**config.mk**
```make
export PLATFORM = asap7
export DESIGN_NAME = gcd_host_flat
export DESIGN_NICKNAME = d
export VERILOG_FILES = /design/src/rtl/gcd_host_if.sv /design/src/rtl/gcd_host.sv /design/src/flat_wrapper.sv
export SDC_FILE = /design/constraint.sdc
export NUM_CORES = 1
export LEC_CHECK = 0
export BUFFER_PORTS_ARGS = -buffer_cell BUFx2_ASAP7_75t_R
export CAP_MARGIN = 20
export CORE_MARGIN = 1
export CORE_UTILIZATION = 40
export CORNER = TC
export CTS_BUF_LIST = BUFx2_ASAP7_75t_R BUFx4_ASAP7_75t_R BUFx8_ASAP7_75t_R
export DETAILED_ROUTE_END_ITERATION = 10
export HOLD_SLACK_MARGIN = 6.0
export SETUP_SLACK_MARGIN = 15.0
export SLEW_MARGIN = 0
export SYNTH_ARGS = -nofsm -noshare
export SYNTH_HDL_FRONTEND = slang
export SYNTH_SLANG_ARGS = --single-unit
```
**constraint.sdc**
```tcl
# times in ps, capacitances in fF
create_clock -name clk_i -period 695 [get_ports clk_i]
set_input_delay 104.25 -clock clk_i [delete_from_list [all_inputs] [get_ports clk_i]]
set_output_delay 104.25 -clock clk_i [all_outputs]
set_load 2 [all_outputs]
```
**src/rtl/gcd_host_if.sv**
```systemverilog
// Stream, engine and result signals of the GCD host, bundled for port connection.
// The slave modport is the host's view; master is the view of whatever surrounds it.
interface gcd_host_if #(
    parameter int WIDTH = 16
);
    logic             op_valid;
    logic             op_ready;
    logic [WIDTH-1:0] op_a;
    logic [WIDTH-1:0] op_b;
    logic [WIDTH-1:0] eng_a;
    logic [WIDTH-1:0] eng_b;
    logic             eng_start;
    logic [WIDTH-1:0] eng_dout;
    logic             eng_done;
    logic             res_valid;
    logic             res_ready;
    logic [WIDTH-1:0] res_data;
    logic             res_err;
    logic             busy;

    modport slave (
        input  op_valid, op_a, op_b, eng_dout, eng_done, res_ready,
        output op_ready, eng_a, eng_b, eng_start, res_valid, res_data, res_err, busy
    );

    modport master (
        output op_valid, op_a, op_b, eng_dout, eng_done, res_ready,
        input  op_ready, eng_a, eng_b, eng_start, res_valid, res_data, res_err, busy
    );
endinterface

```
**src/rtl/gcd_host.sv**
```systemverilog
// Host initiator for a subtraction GCD engine: issues operand pairs, collects results
// in order through a small FIFO, bypasses zero operands and times out stuck transactions.
module gcd_host #(
    parameter int WIDTH   = 16,
    parameter int DEPTH   = 4,
    parameter int TIMEOUT = 1024
) (
    input  logic       clk_i,
    input  logic       reset_i,
    gcd_host_if.slave  bus_io
);
    localparam int PW = $clog2(DEPTH);
    localparam int CW = $clog2(TIMEOUT + 1);
    localparam logic [CW-1:0] TMO_LAST = CW'(TIMEOUT - 1);
    localparam logic [PW:0]   CNT_FULL = (PW + 1)'(DEPTH);

    typedef enum logic [1:0] {
        IDLE  = 2'd0,
        ISSUE = 2'd1,
        WAIT  = 2'd2
    } state_t;

    state_t           state_q, state_d;
    logic [WIDTH-1:0] eng_a_q, eng_a_d;
    logic [WIDTH-1:0] eng_b_q, eng_b_d;
    logic [CW-1:0]    tmo_q, tmo_d;

    logic [WIDTH:0]   mem_q [DEPTH];
    logic [PW-1:0]    wr_q, rd_q;
    logic [PW:0]      cnt_q;

    logic             accept_s, push_s, pop_s, not_empty_s;
    logic [WIDTH:0]   push_entry_s;

    assign not_empty_s      = (cnt_q != '0);
    assign bus_io.op_ready  = (state_q == IDLE) && (cnt_q < CNT_FULL) && !reset_i;
    assign accept_s         = bus_io.op_valid && bus_io.op_ready;
    assign pop_s            = not_empty_s && bus_io.res_ready;

    assign bus_io.eng_a     = eng_a_q;
    assign bus_io.eng_b     = eng_b_q;
    assign bus_io.eng_start = (state_q == ISSUE);
    assign bus_io.busy      = (state_q != IDLE);
    assign bus_io.res_valid = not_empty_s;
    assign bus_io.res_data  = not_empty_s ? mem_q[rd_q][WIDTH-1:0] : '0;
    assign bus_io.res_err   = not_empty_s ? mem_q[rd_q][WIDTH] : 1'b0;

    // Next-state, operand latch and FIFO push decode.
    always_comb begin
        state_d      = state_q;
        eng_a_d      = eng_a_q;
        eng_b_d      = eng_b_q;
        tmo_d        = tmo_q;
        push_s       = 1'b0;
        push_entry_s = '0;
        case (state_q)
            IDLE: begin
                if (accept_s) begin
                    if ((bus_io.op_a != '0) && (bus_io.op_b != '0)) begin
                        eng_a_d = bus_io.op_a;
                        eng_b_d = bus_io.op_b;
                        state_d = ISSUE;
                    end else begin
                        // A zero operand would spin the engine forever; answer locally.
                        push_s       = 1'b1;
                        push_entry_s = {(bus_io.op_a == '0) && (bus_io.op_b == '0),
                                        bus_io.op_a | bus_io.op_b};
                    end
                end else begin
                    state_d = IDLE;
                end
            end
            ISSUE: begin
                state_d = WAIT;
                tmo_d   = '0;
            end
            WAIT: begin
                if (bus_io.eng_done) begin
                    push_s       = 1'b1;
                    push_entry_s = {1'b0, bus_io.eng_dout};
                    state_d      = IDLE;
                end else if (tmo_q == TMO_LAST) begin
                    push_s       = 1'b1;
                    push_entry_s = {1'b1, {WIDTH{1'b0}}};
                    state_d      = IDLE;
                end else begin
                    tmo_d = (tmo_q == '1) ? tmo_q : tmo_q + CW'(1);
                end
            end
            default: begin
                state_d = IDLE;
            end
        endcase
    end

    // Control state, engine operands and timeout counter.
    always_ff @(posedge clk_i) begin
        if (reset_i) begin
            state_q <= IDLE;
            eng_a_q <= '0;
            eng_b_q <= '0;
            tmo_q   <= '0;
        end else begin
            state_q <= state_d;
            eng_a_q <= eng_a_d;
            eng_b_q <= eng_b_d;
            tmo_q   <= tmo_d;
        end
    end

    // FIFO storage; contents past the pointers are never observed, so no reset.
    always_ff @(posedge clk_i) begin
        if (push_s) begin
            mem_q[wr_q] <= push_entry_s;
        end
    end

    // FIFO pointers and occupancy.
    always_ff @(posedge clk_i) begin
        if (reset_i) begin
            wr_q  <= '0;
            rd_q  <= '0;
            cnt_q <= '0;
        end else begin
            if (push_s) begin
                wr_q <= wr_q + PW'(1);
            end
            if (pop_s) begin
                rd_q <= rd_q + PW'(1);
            end
            case ({push_s, pop_s})
                2'b10:   cnt_q <= cnt_q + (PW + 1)'(1);
                2'b01:   cnt_q <= cnt_q - (PW + 1)'(1);
                default: cnt_q <= cnt_q;
            endcase
        end
    end
endmodule

```
**src/flat_wrapper.sv**
```systemverilog
// flat-port wrapper written by rule: the top's interface ports become plain ports
module gcd_host_flat 
#(
    parameter int WIDTH   = 16,
    parameter int DEPTH   = 4,
    parameter int TIMEOUT = 1024
)
  (clk_i, reset_i, bus_io_op_valid, bus_io_op_a, bus_io_op_b, bus_io_eng_dout, bus_io_eng_done, bus_io_res_ready, bus_io_op_ready, bus_io_eng_a, bus_io_eng_b, bus_io_eng_start, bus_io_res_valid, bus_io_res_data, bus_io_res_err, bus_io_busy);
  gcd_host_if #(.WIDTH(WIDTH)) bus_io_i ();
  input  logic clk_i;
  input  logic reset_i;
  input wire logic [$bits(bus_io_i.op_valid)-1:0] bus_io_op_valid;
  input wire logic [$bits(bus_io_i.op_a)-1:0] bus_io_op_a;
  input wire logic [$bits(bus_io_i.op_b)-1:0] bus_io_op_b;
  input wire logic [$bits(bus_io_i.eng_dout)-1:0] bus_io_eng_dout;
  input wire logic [$bits(bus_io_i.eng_done)-1:0] bus_io_eng_done;
  input wire logic [$bits(bus_io_i.res_ready)-1:0] bus_io_res_ready;
  output wire logic [$bits(bus_io_i.op_ready)-1:0] bus_io_op_ready;
  output wire logic [$bits(bus_io_i.eng_a)-1:0] bus_io_eng_a;
  output wire logic [$bits(bus_io_i.eng_b)-1:0] bus_io_eng_b;
  output wire logic [$bits(bus_io_i.eng_start)-1:0] bus_io_eng_start;
  output wire logic [$bits(bus_io_i.res_valid)-1:0] bus_io_res_valid;
  output wire logic [$bits(bus_io_i.res_data)-1:0] bus_io_res_data;
  output wire logic [$bits(bus_io_i.res_err)-1:0] bus_io_res_err;
  output wire logic [$bits(bus_io_i.busy)-1:0] bus_io_busy;
  assign bus_io_i.op_valid = bus_io_op_valid;
  assign bus_io_i.op_a = bus_io_op_a;
  assign bus_io_i.op_b = bus_io_op_b;
  assign bus_io_i.eng_dout = bus_io_eng_dout;
  assign bus_io_i.eng_done = bus_io_eng_done;
  assign bus_io_i.res_ready = bus_io_res_ready;
  assign bus_io_op_ready = bus_io_i.op_ready;
  assign bus_io_eng_a = bus_io_i.eng_a;
  assign bus_io_eng_b = bus_io_i.eng_b;
  assign bus_io_eng_start = bus_io_i.eng_start;
  assign bus_io_res_valid = bus_io_i.res_valid;
  assign bus_io_res_data = bus_io_i.res_data;
  assign bus_io_res_err = bus_io_i.res_err;
  assign bus_io_busy = bus_io_i.busy;
  gcd_host #(.WIDTH(WIDTH), .DEPTH(DEPTH), .TIMEOUT(TIMEOUT)) u_core (.clk_i(clk_i), .reset_i(reset_i), .bus_io(bus_io_i));
endmodule
```
## After elaboration in Yosys (flattened, before gate mapping)

Memory sizes are Yosys's and may differ from the RTL's. A register that Yosys moved wholly into a read port is not among the register bits.
Index checks and enable logic that the tools add are counted.

- Bits in registers: 52
- Bits in writable memories: 68
- Input bits: 53
- Word-level logic and storage cells: 71
- Memories kept: 1

- $add $sub $neg: 5
- Magnitude comparators: 1
- Equality and inequality tests: 11
- Mux-type cells: 26
- Bitwise gates (word level): 1
- Reductions and logical operators: 19

Memories:

| memory | words | width | rd ports | clocked after Yosys merged registers in | write ports | RTL line | RTL |
|---|---|---|---|---|---|---|---|
| u_core.mem_q | 4 | 17 | 1 | 1 | 1 | gcd_host.sv:28 | `logic [WIDTH:0] mem_q [DEPTH];` |

Operator list:

| operator | number |
|---|---|
| 2-to-1 mux 17 bit | 4 |
| case mux 17 bit (2 select lines) | 1 |
| 2-to-1 mux 11 bit | 3 |
| logical NOT 16 bit | 2 |
| nonzero test 16 bit | 2 |
| case mux 11 bit (2 select lines) | 1 |
| 2-to-1 mux 16 bit | 1 |
| bitwise OR 16 bit | 1 |
| 2-to-1 mux 2 bit | 6 |
| adder 11 x 1 -> 11 bit, second input constant | 1 |
| == test 11 x 10 -> 1 bit, second input constant | 1 |
| == test 11 bit, second input constant | 1 |
| 2-to-1 mux 1 bit | 7 |
| logical AND 1 bit | 6 |
| != test 2 bit, second input constant | 3 |
| case mux 2 bit (3 select lines) | 1 |
| case mux 3 bit (2 select lines) | 1 |
| nonzero test 2 bit | 3 |
| adder 2 x 1 -> 2 bit, second input constant | 2 |
| == test 2 x 1 -> 1 bit, second input constant | 2 |
| == test 2 bit, second input constant | 2 |
| AND reduction 4 bit | 1 |
| adder 3 x 1 -> 3 bit, second input constant | 1 |
| < comparator 3 bit, second input constant | 1 |
| other kinds (9) | 9 |

## Longest topological paths before layout

Gate-level depths: netlist (run 1).

- Depth in word-level cells: 8
- Gate-level depth with buffers: 9

## Worst setup path after synthesis (run 1)

OpenSTA, ideal clock, no wires.

- Path kind: in2reg
- Start point: input port bus_io_op_a[12]
- End point: memory u_core.mem_q[3][10] (netlist name)
- Library setup time: 20.9 ps
- Data arrival time: 382.4 ps
- Required time: 674.1 ps
- Path slack: 291.7 ps
- Stages on the path: 8
- Path buffers: 2
- Path through: OR4x1 OR5x1 OA33x2 BUFx3 OAI21x1 NAND2x1 BUFx3 AOI21x1

- Cells in the longest elaborated chain, start to end: 7
- Elaborated cells on any way between the ends: 10
- Those cells by class: 8 x mux; 2 x reduce/logical

RTL lines:

| what | RTL line | RTL |
|---|---|---|
| start: declaration | flat_wrapper.sv:13 | `input wire logic [$bits(bus_io_i.op_a)-1:0] bus_io_op_a;` |
| nonzero test 16 bit (*) | gcd_host.sv:59 | `if ((bus_io.op_a != '0) && (bus_io.op_b != '0)) begin` |
| logical AND 1 bit (*) | gcd_host.sv:59 |  |
| 2-to-1 mux 1 bit | gcd_host.sv:59 |  |
| 2-to-1 mux 1 bit | gcd_host.sv:58 | `if (accept_s) begin` |
| case mux 1 bit (2 select lines) | gcd_host.sv:56 | `case (state_q)` |
| 2-to-1 mux 1 bit | gcd_host.sv:113 | `if (push_s) begin` |
| 2-to-1 mux 1 bit (not written as such) | gcd_host.sv:114 | `mem_q[wr_q] <= push_entry_s;` |
| end: declaration | gcd_host.sv:28 |  |

Every way passes the cells marked *; elsewhere a longest branch is shown, timed or not.

==> results of run 1 <==
## state kept, by name, indices dropped and copies added (netlist names), named ones only
name / flops
u_core.mem_q: 68
u_core.bus_io.eng_a: 16
u_core.bus_io.eng_b: 16
u_core.tmo_q: 11
u_core.cnt_q: 3
u_core.rd_q: 2
u_core.state_q: 2
u_core.wr_q: 2
## final timing paths
check / startpoint / to / depth (start not counted)
setup / recovery: register / bus_io_res_data[14] / 5
hold / removal: reset_i / u_core.tmo_q[9]$_SDFFE_PP0P_ / 2
setup reg to reg: u_core.state_q[1]$_SDFFE_PP0P_ / u_core.wr_q[1]$_SDFFE_PP0P_ / 6
hold reg to reg: u_core.mem_q[2][11]$_DFFE_PP_ / u_core.mem_q[2][11]$_DFFE_PP_ / 1
## routing by layer
layer / up-vias / wire length (um) / share of wire, %
M1: 2537 / - / -
M2: 3643 / 789 / 38
M3: 433 / 1026 / 50
M4: 106 / 156 / 7.5
M5: 2 / 95 / 4.6
M6: 0 / 0 / 0
M7: - / 0 / 0
## power by group through the flow
stage	clock, mW	combinational [mW]	sequential [mW]
global route	0.199	0.210	0.279
detailed placement	0	0.201	0.284
finish	0.191	0.199	0.278
global placement	0	0.200	0.284
CTS	0.192	0.202	0.278
floorplan	0	0.158	0.277
## cells in the mapped netlist (all sizes together), types with 2 or more instances
| library cell | number |
|---|---|
| OR3 | 6 |
| OR5 | 2 |
| INV | 97 |
| OA21 | 22 |
| OR4 | 14 |
| OAI21 | 3 |
| OA33 | 17 |
| XNOR2 | 3 |
| BUF | 49 |
| DFFHQN | 122 |
| OR2 | 3 |
| AOI21 | 70 |
| OA211 | 67 |
| NAND2 | 46 |
| XOR2 | 3 |
| AND3 | 79 |
| AND2 | 14 |
| NOR2 | 21 |
| AO21 | 37 |
## cells by family after synthesis
group	after synthesis	share of synthesized area, %
buf+inv	146	9.391
compound gates	220	28.85
flops	122	41.14
xor+xnor	6	1.113
simple gates	188	19.51
## critical path, stage by stage, from the launching register on
cell,delay (ps)
DFFHQNx2,117
BUFx3,80
NAND2x1,15
OA211x2,39
OA21x2,25
BUFx2,22
## cell type report
cell class / count / area (um2) / area share [%]
flip-flops and latches: 122 / 35.59 / 36.20
inverters: 97 / 4.243 / 4.316
repair buffers: 110 / 8.092 / 8.231
multi-input cells: 414 / 42.78 / 43.51
well taps: 108 / 3.149 / 3.203
clock buffers: 25 / 3.995 / 4.063
clock inverters: 7 / 0.4666 / 0.4746
## stage by stage
| step | cell area, um2 | utilization (%) | setup WS, ps |
|---|---|---|---|
| final | 98.31 | 46.08 | 194.7 |
| after global routing | 98.31 | 46.08 | 175.6 |
| after CTS | 98.31 | 46.08 | 194.9 |
| after detailed placement | 93.85 | 43.99 | 162.7 |
| after global placement | 93.85 | 43.99 | 167.6 |
| after floorplan | 86.47 | - | 291.7 |
==> results.tsv, run 1 <==
metric	value	unit
reg2reg_slack	228	ps
post-cts-setup-buffers	0	
hpwlAfterDp	1465	um
grt_max_degree	56	
design.die.area	279.0	um2
core_area	213.4	um2
clock_sinks	122	
nFillCells	1141	
cts_buffer_depth	2	
layout.cells.non_filler	883	
cts_max_level	4	
clk_pin_slew_worst_paths	16	ps
cts_tree	built	
netlist_area	86.47	um2
total_power	0.6683	mW
synth_seq_cells	122	
area.growth.synth_to_final	13.69	%
globalplace.congestion	0.5660	
ys_warn_count	1	
nets	815	
diodes	0	
busiest_layer	M2	
fin_crit	500.3	ps
vias_per_cell	7.612	
criticalPathCategory	register to output port	
pwr-share-comb	29.8	%
die_h	16.70	um
synth_top_area_cell	DFFHQNx1	
worst_pin_slew	266.8	ps
vias	6721	
postCtsResizedCells	0	
p_per_area	6798	nW/um2
setup_viol	0	
totalNegativeSetupSlack	0	ps
status	finished clean	
max_freq	1.999	GHz
grt_util_m4	2.192	%
hold_path_class	input pin to register	
cts_buffers	17	
relSlewSlack	16.61	%
die_x	16.70	um
synth_top_area_share	41.14	%
finalCritPeriodShare	71.99	%
m3_usage	17.97	%
io_pins	106	
drive_gt1_share	35.23	%
groute.usage.overall	8.811	%
place_inst	851	
synthesis.nets	735	
dr.pass1.iters	4	
layout_commonest_cell	DFFHQNx1	
io_buffers	105	
grt_pass1_vias	6155	
clock_latency	77	ps
dr.first_iter.drc_count	140	
avgSynthCellArea	0.1268	um2
end_kind	output port	
whs	49.81	ps
drt-total-wl	2068	um
finClkSkew	4.459	ps
cts-root-buf	BUFx4	
clkPwrFrac	28.6	%
syn-instance-count	682	
grtUsagem2	19.67	%
finalMaxSlewViolations	0	
p_leak	90.09	nW
power.switching	0.1933	mW
p_seq_share	41.5	%
internal_power	0.4749	mW
cp-start-kind	register	
p_sw_share	28.93	%
initial_core_util	40.53	%
rsz0062_at_grt	false	
hold_buffers	0	
synth_area_leaders	DFFHQNx1 (41%), AOI21x1 (9.4%), OA211x2 (9.0%)	
grt_overflow	0	
seq_area_frac_synth	41.14	%
wl_per_cell	2.342	um
drcViolationCount	0	
async_flop_share	0	%
yosysUniqueCellTypes	28	
cap_viol_max_count	0	
worstPathArrival	396	ps
placement_rows	54	
peakVddDrop	0.001940	V
cp_max_fo	37	
hold_viol_final	0	
grt_pass1_wl	3141	um
mostFrequentLayoutCells	DFFHQNx1 (121), BUFx2 (108), INVx1 (97)	
ys.flop_type	DFFHQNx1	
ant_nets	0	
critPathRequiredTime	591	ps
No activity file was read; power rests on OpenSTA's default activity.
==> run 2: changes to the inputs <==
Clock period 695 ps to 470 ps, I/O delays scaled along.
==> run 2 against run 1 <==
  * Combinational power is 51% higher
  * Worst hold slack worse by 36 ps
  * Die area stayed put
  * First-iteration DRC count is 9.3% higher
  * Via count decreased by 0.70%
==> results.tsv, run 2 (synthesized netlist as in run 1, its figures left out) <==
metric	value	unit
clock_latency	78	ps
total_power	0.9843	mW
drcViolationCount	0	
initial_core_util	40.53	%
wl_per_cell	2.348	um
postCtsResizedCells	1	
clk_pin_slew_worst_paths	17	ps
diodes	0	
wl_m3	1048	um
path_cells	INVx2 > OA211x2 > OA21x2 > BUFx2	
placement_rows	54	
core_area	213.4	um2
critPathRequiredTime	400	ps
post-cts-setup-buffers	0	
power.switching	0.2953	mW
grt_pass1_vias	6262	
worst_pin_slew	170.8	ps
end_kind	output port	
grt_overflow	0	
hold_viol_final	0	
worstPathArrival	358	ps
die_x	16.70	um
cap_viol_max_count	0	
setup_viol	0	
cp-start-kind	register	
cts_buffers	17	
p_leak	92.04	nW
mostFrequentLayoutCells	DFFHQNx1 (121), BUFx2 (106), INVx1 (96)	
p_seq_share	41.5	%
largest_register_ffs	68	
peakVddDrop	0.003047	V
criticalPathCategory	register to output port	
relSlewSlack	46.63	%
area.growth.synth_to_final	14.58	%
status	finished clean	
finalCritPeriodShare	91.12	%
hpwlAfterDp	1481	um
grt_max_degree	69	
wl_m2	800	um
globalplace.congestion	0.5771	
max_stage_delay	107	ps
die_h	16.70	um
p_sw_share	30.00	%
drive_gt1_share	36.02	%
largest_register	u_core.mem_q	
pwr-share-comb	30.5	%
totalNegativeSetupSlack	0	ps
cts_max_level	4	
finalMaxSlewViolations	0	
finClkSkew	5.150	ps
cts-root-buf	BUFx4	
rsz0062_at_grt	false	
cts_buffer_depth	2	
dr_wl_m4	153	um
internal_power	0.6889	mW
groute.usage.overall	9.024	%
design.die.area	279.0	um2
cts_tree	built	
layout_commonest_cell	DFFHQNx1	
vias_per_cell	7.490	
max_freq	2.335	GHz
hold_path_class	input pin to register	
vias	6674	
ant_nets	0	
grt_pass1_wl	3222	um
dr.first_iter.drc_count	153	
clkPwrFrac	28.1	%
drt-total-wl	2092	um
clock_sinks	122	
p_per_area	9934	nW/um2
slowest_stage	DFFHQNx1	
fin_crit	428.3	ps
nets	823	
dr.pass1.iters	4	
cp_max_fo	18	
io_pins	106	
hold_buffers	0	
io_buffers	105	
## run 2: per-stage QoR
| stage | util, % | instance area, um2 | hold WS (ps) | instances | setup slack (ps) |
|---|---|---|---|---|---|
| floorplan | - | 86.47 | 51.52 | 682 | 100.4 |
| global placement | 44.40 | 94.73 | 52.53 | 859 | 48.31 |
| global route | 46.44 | 99.09 | 10.69 | 891 | 21.48 |
| CTS | 46.44 | 99.09 | 11.79 | 891 | 37.58 |
| finish | 46.44 | 99.09 | 14.11 | 891 | 41.72 |
| detailed placement | 44.40 | 94.73 | 53.06 | 859 | 42.88 |
## run 2: layout make-up
| type | instances | area, um2 |
|---|---|---|
| Fill cell | 1096 | 114.3 |
| Multi-Input combinational cell | 414 | 42.78 |
| Sequential cell | 122 | 35.59 |
| Timing Repair Buffer | 118 | 8.967 |
| Inverter | 97 | 4.257 |
| Clock buffer | 21 | 3.499 |
| Tap cell | 108 | 3.149 |
| Clock inverter | 11 | 0.8456 |
## run 2: power by group through the flow
stage | combinational (mW) | clock, mW | sequential, mW
after floorplan | 0.234 | 0 | 0.409
after global placement | 0.301 | 0 | 0.418
after detailed placement | 0.303 | 0 | 0.418
after CTS | 0.304 | 0.279 | 0.409
after global routing | 0.315 | 0.289 | 0.411
final | 0.300 | 0.276 | 0.408
## run 2: critical path, delay by kind of cell, from the launching register on
family	cells	cell delay [ps]
buffers and inverters	2	81
flip-flops	1	107
AO/OA/AOI/OAI	2	86
## run 2: worst paths after layout
path | from | to | slack [ps] | cells after the start
worst max-delay path | register | bus_io_res_data[3] | 42 | 4
worst max register to register | u_core.tmo_q[0]$_SDFFE_PP0P_ | u_core.cnt_q[0]$_SDFFE_PP0P_ | 74 | 7
worst min-delay path | reset_i | u_core.tmo_q[9]$_SDFFE_PP0P_ | 14 | 2
worst min register to register | u_core.mem_q[3][16]$_DFFE_PP_ | u_core.mem_q[3][16]$_DFFE_PP_ | 52 | 1
## run 2: per-layer routing
| layer | vias to the layer above | part of all wire [%] | GRT usage [%] |
|---|---|---|---|
| M7 | - | 0 | 0 |
| M6 | 0 | 0 | 0 |
| M5 | 0 | 4.3 | 2.849 |
| M4 | 100 | 7.3 | 2.708 |
| M3 | 379 | 50 | 18.53 |
| M2 | 3642 | 38 | 19.80 |
| M1 | 2553 | - | - |
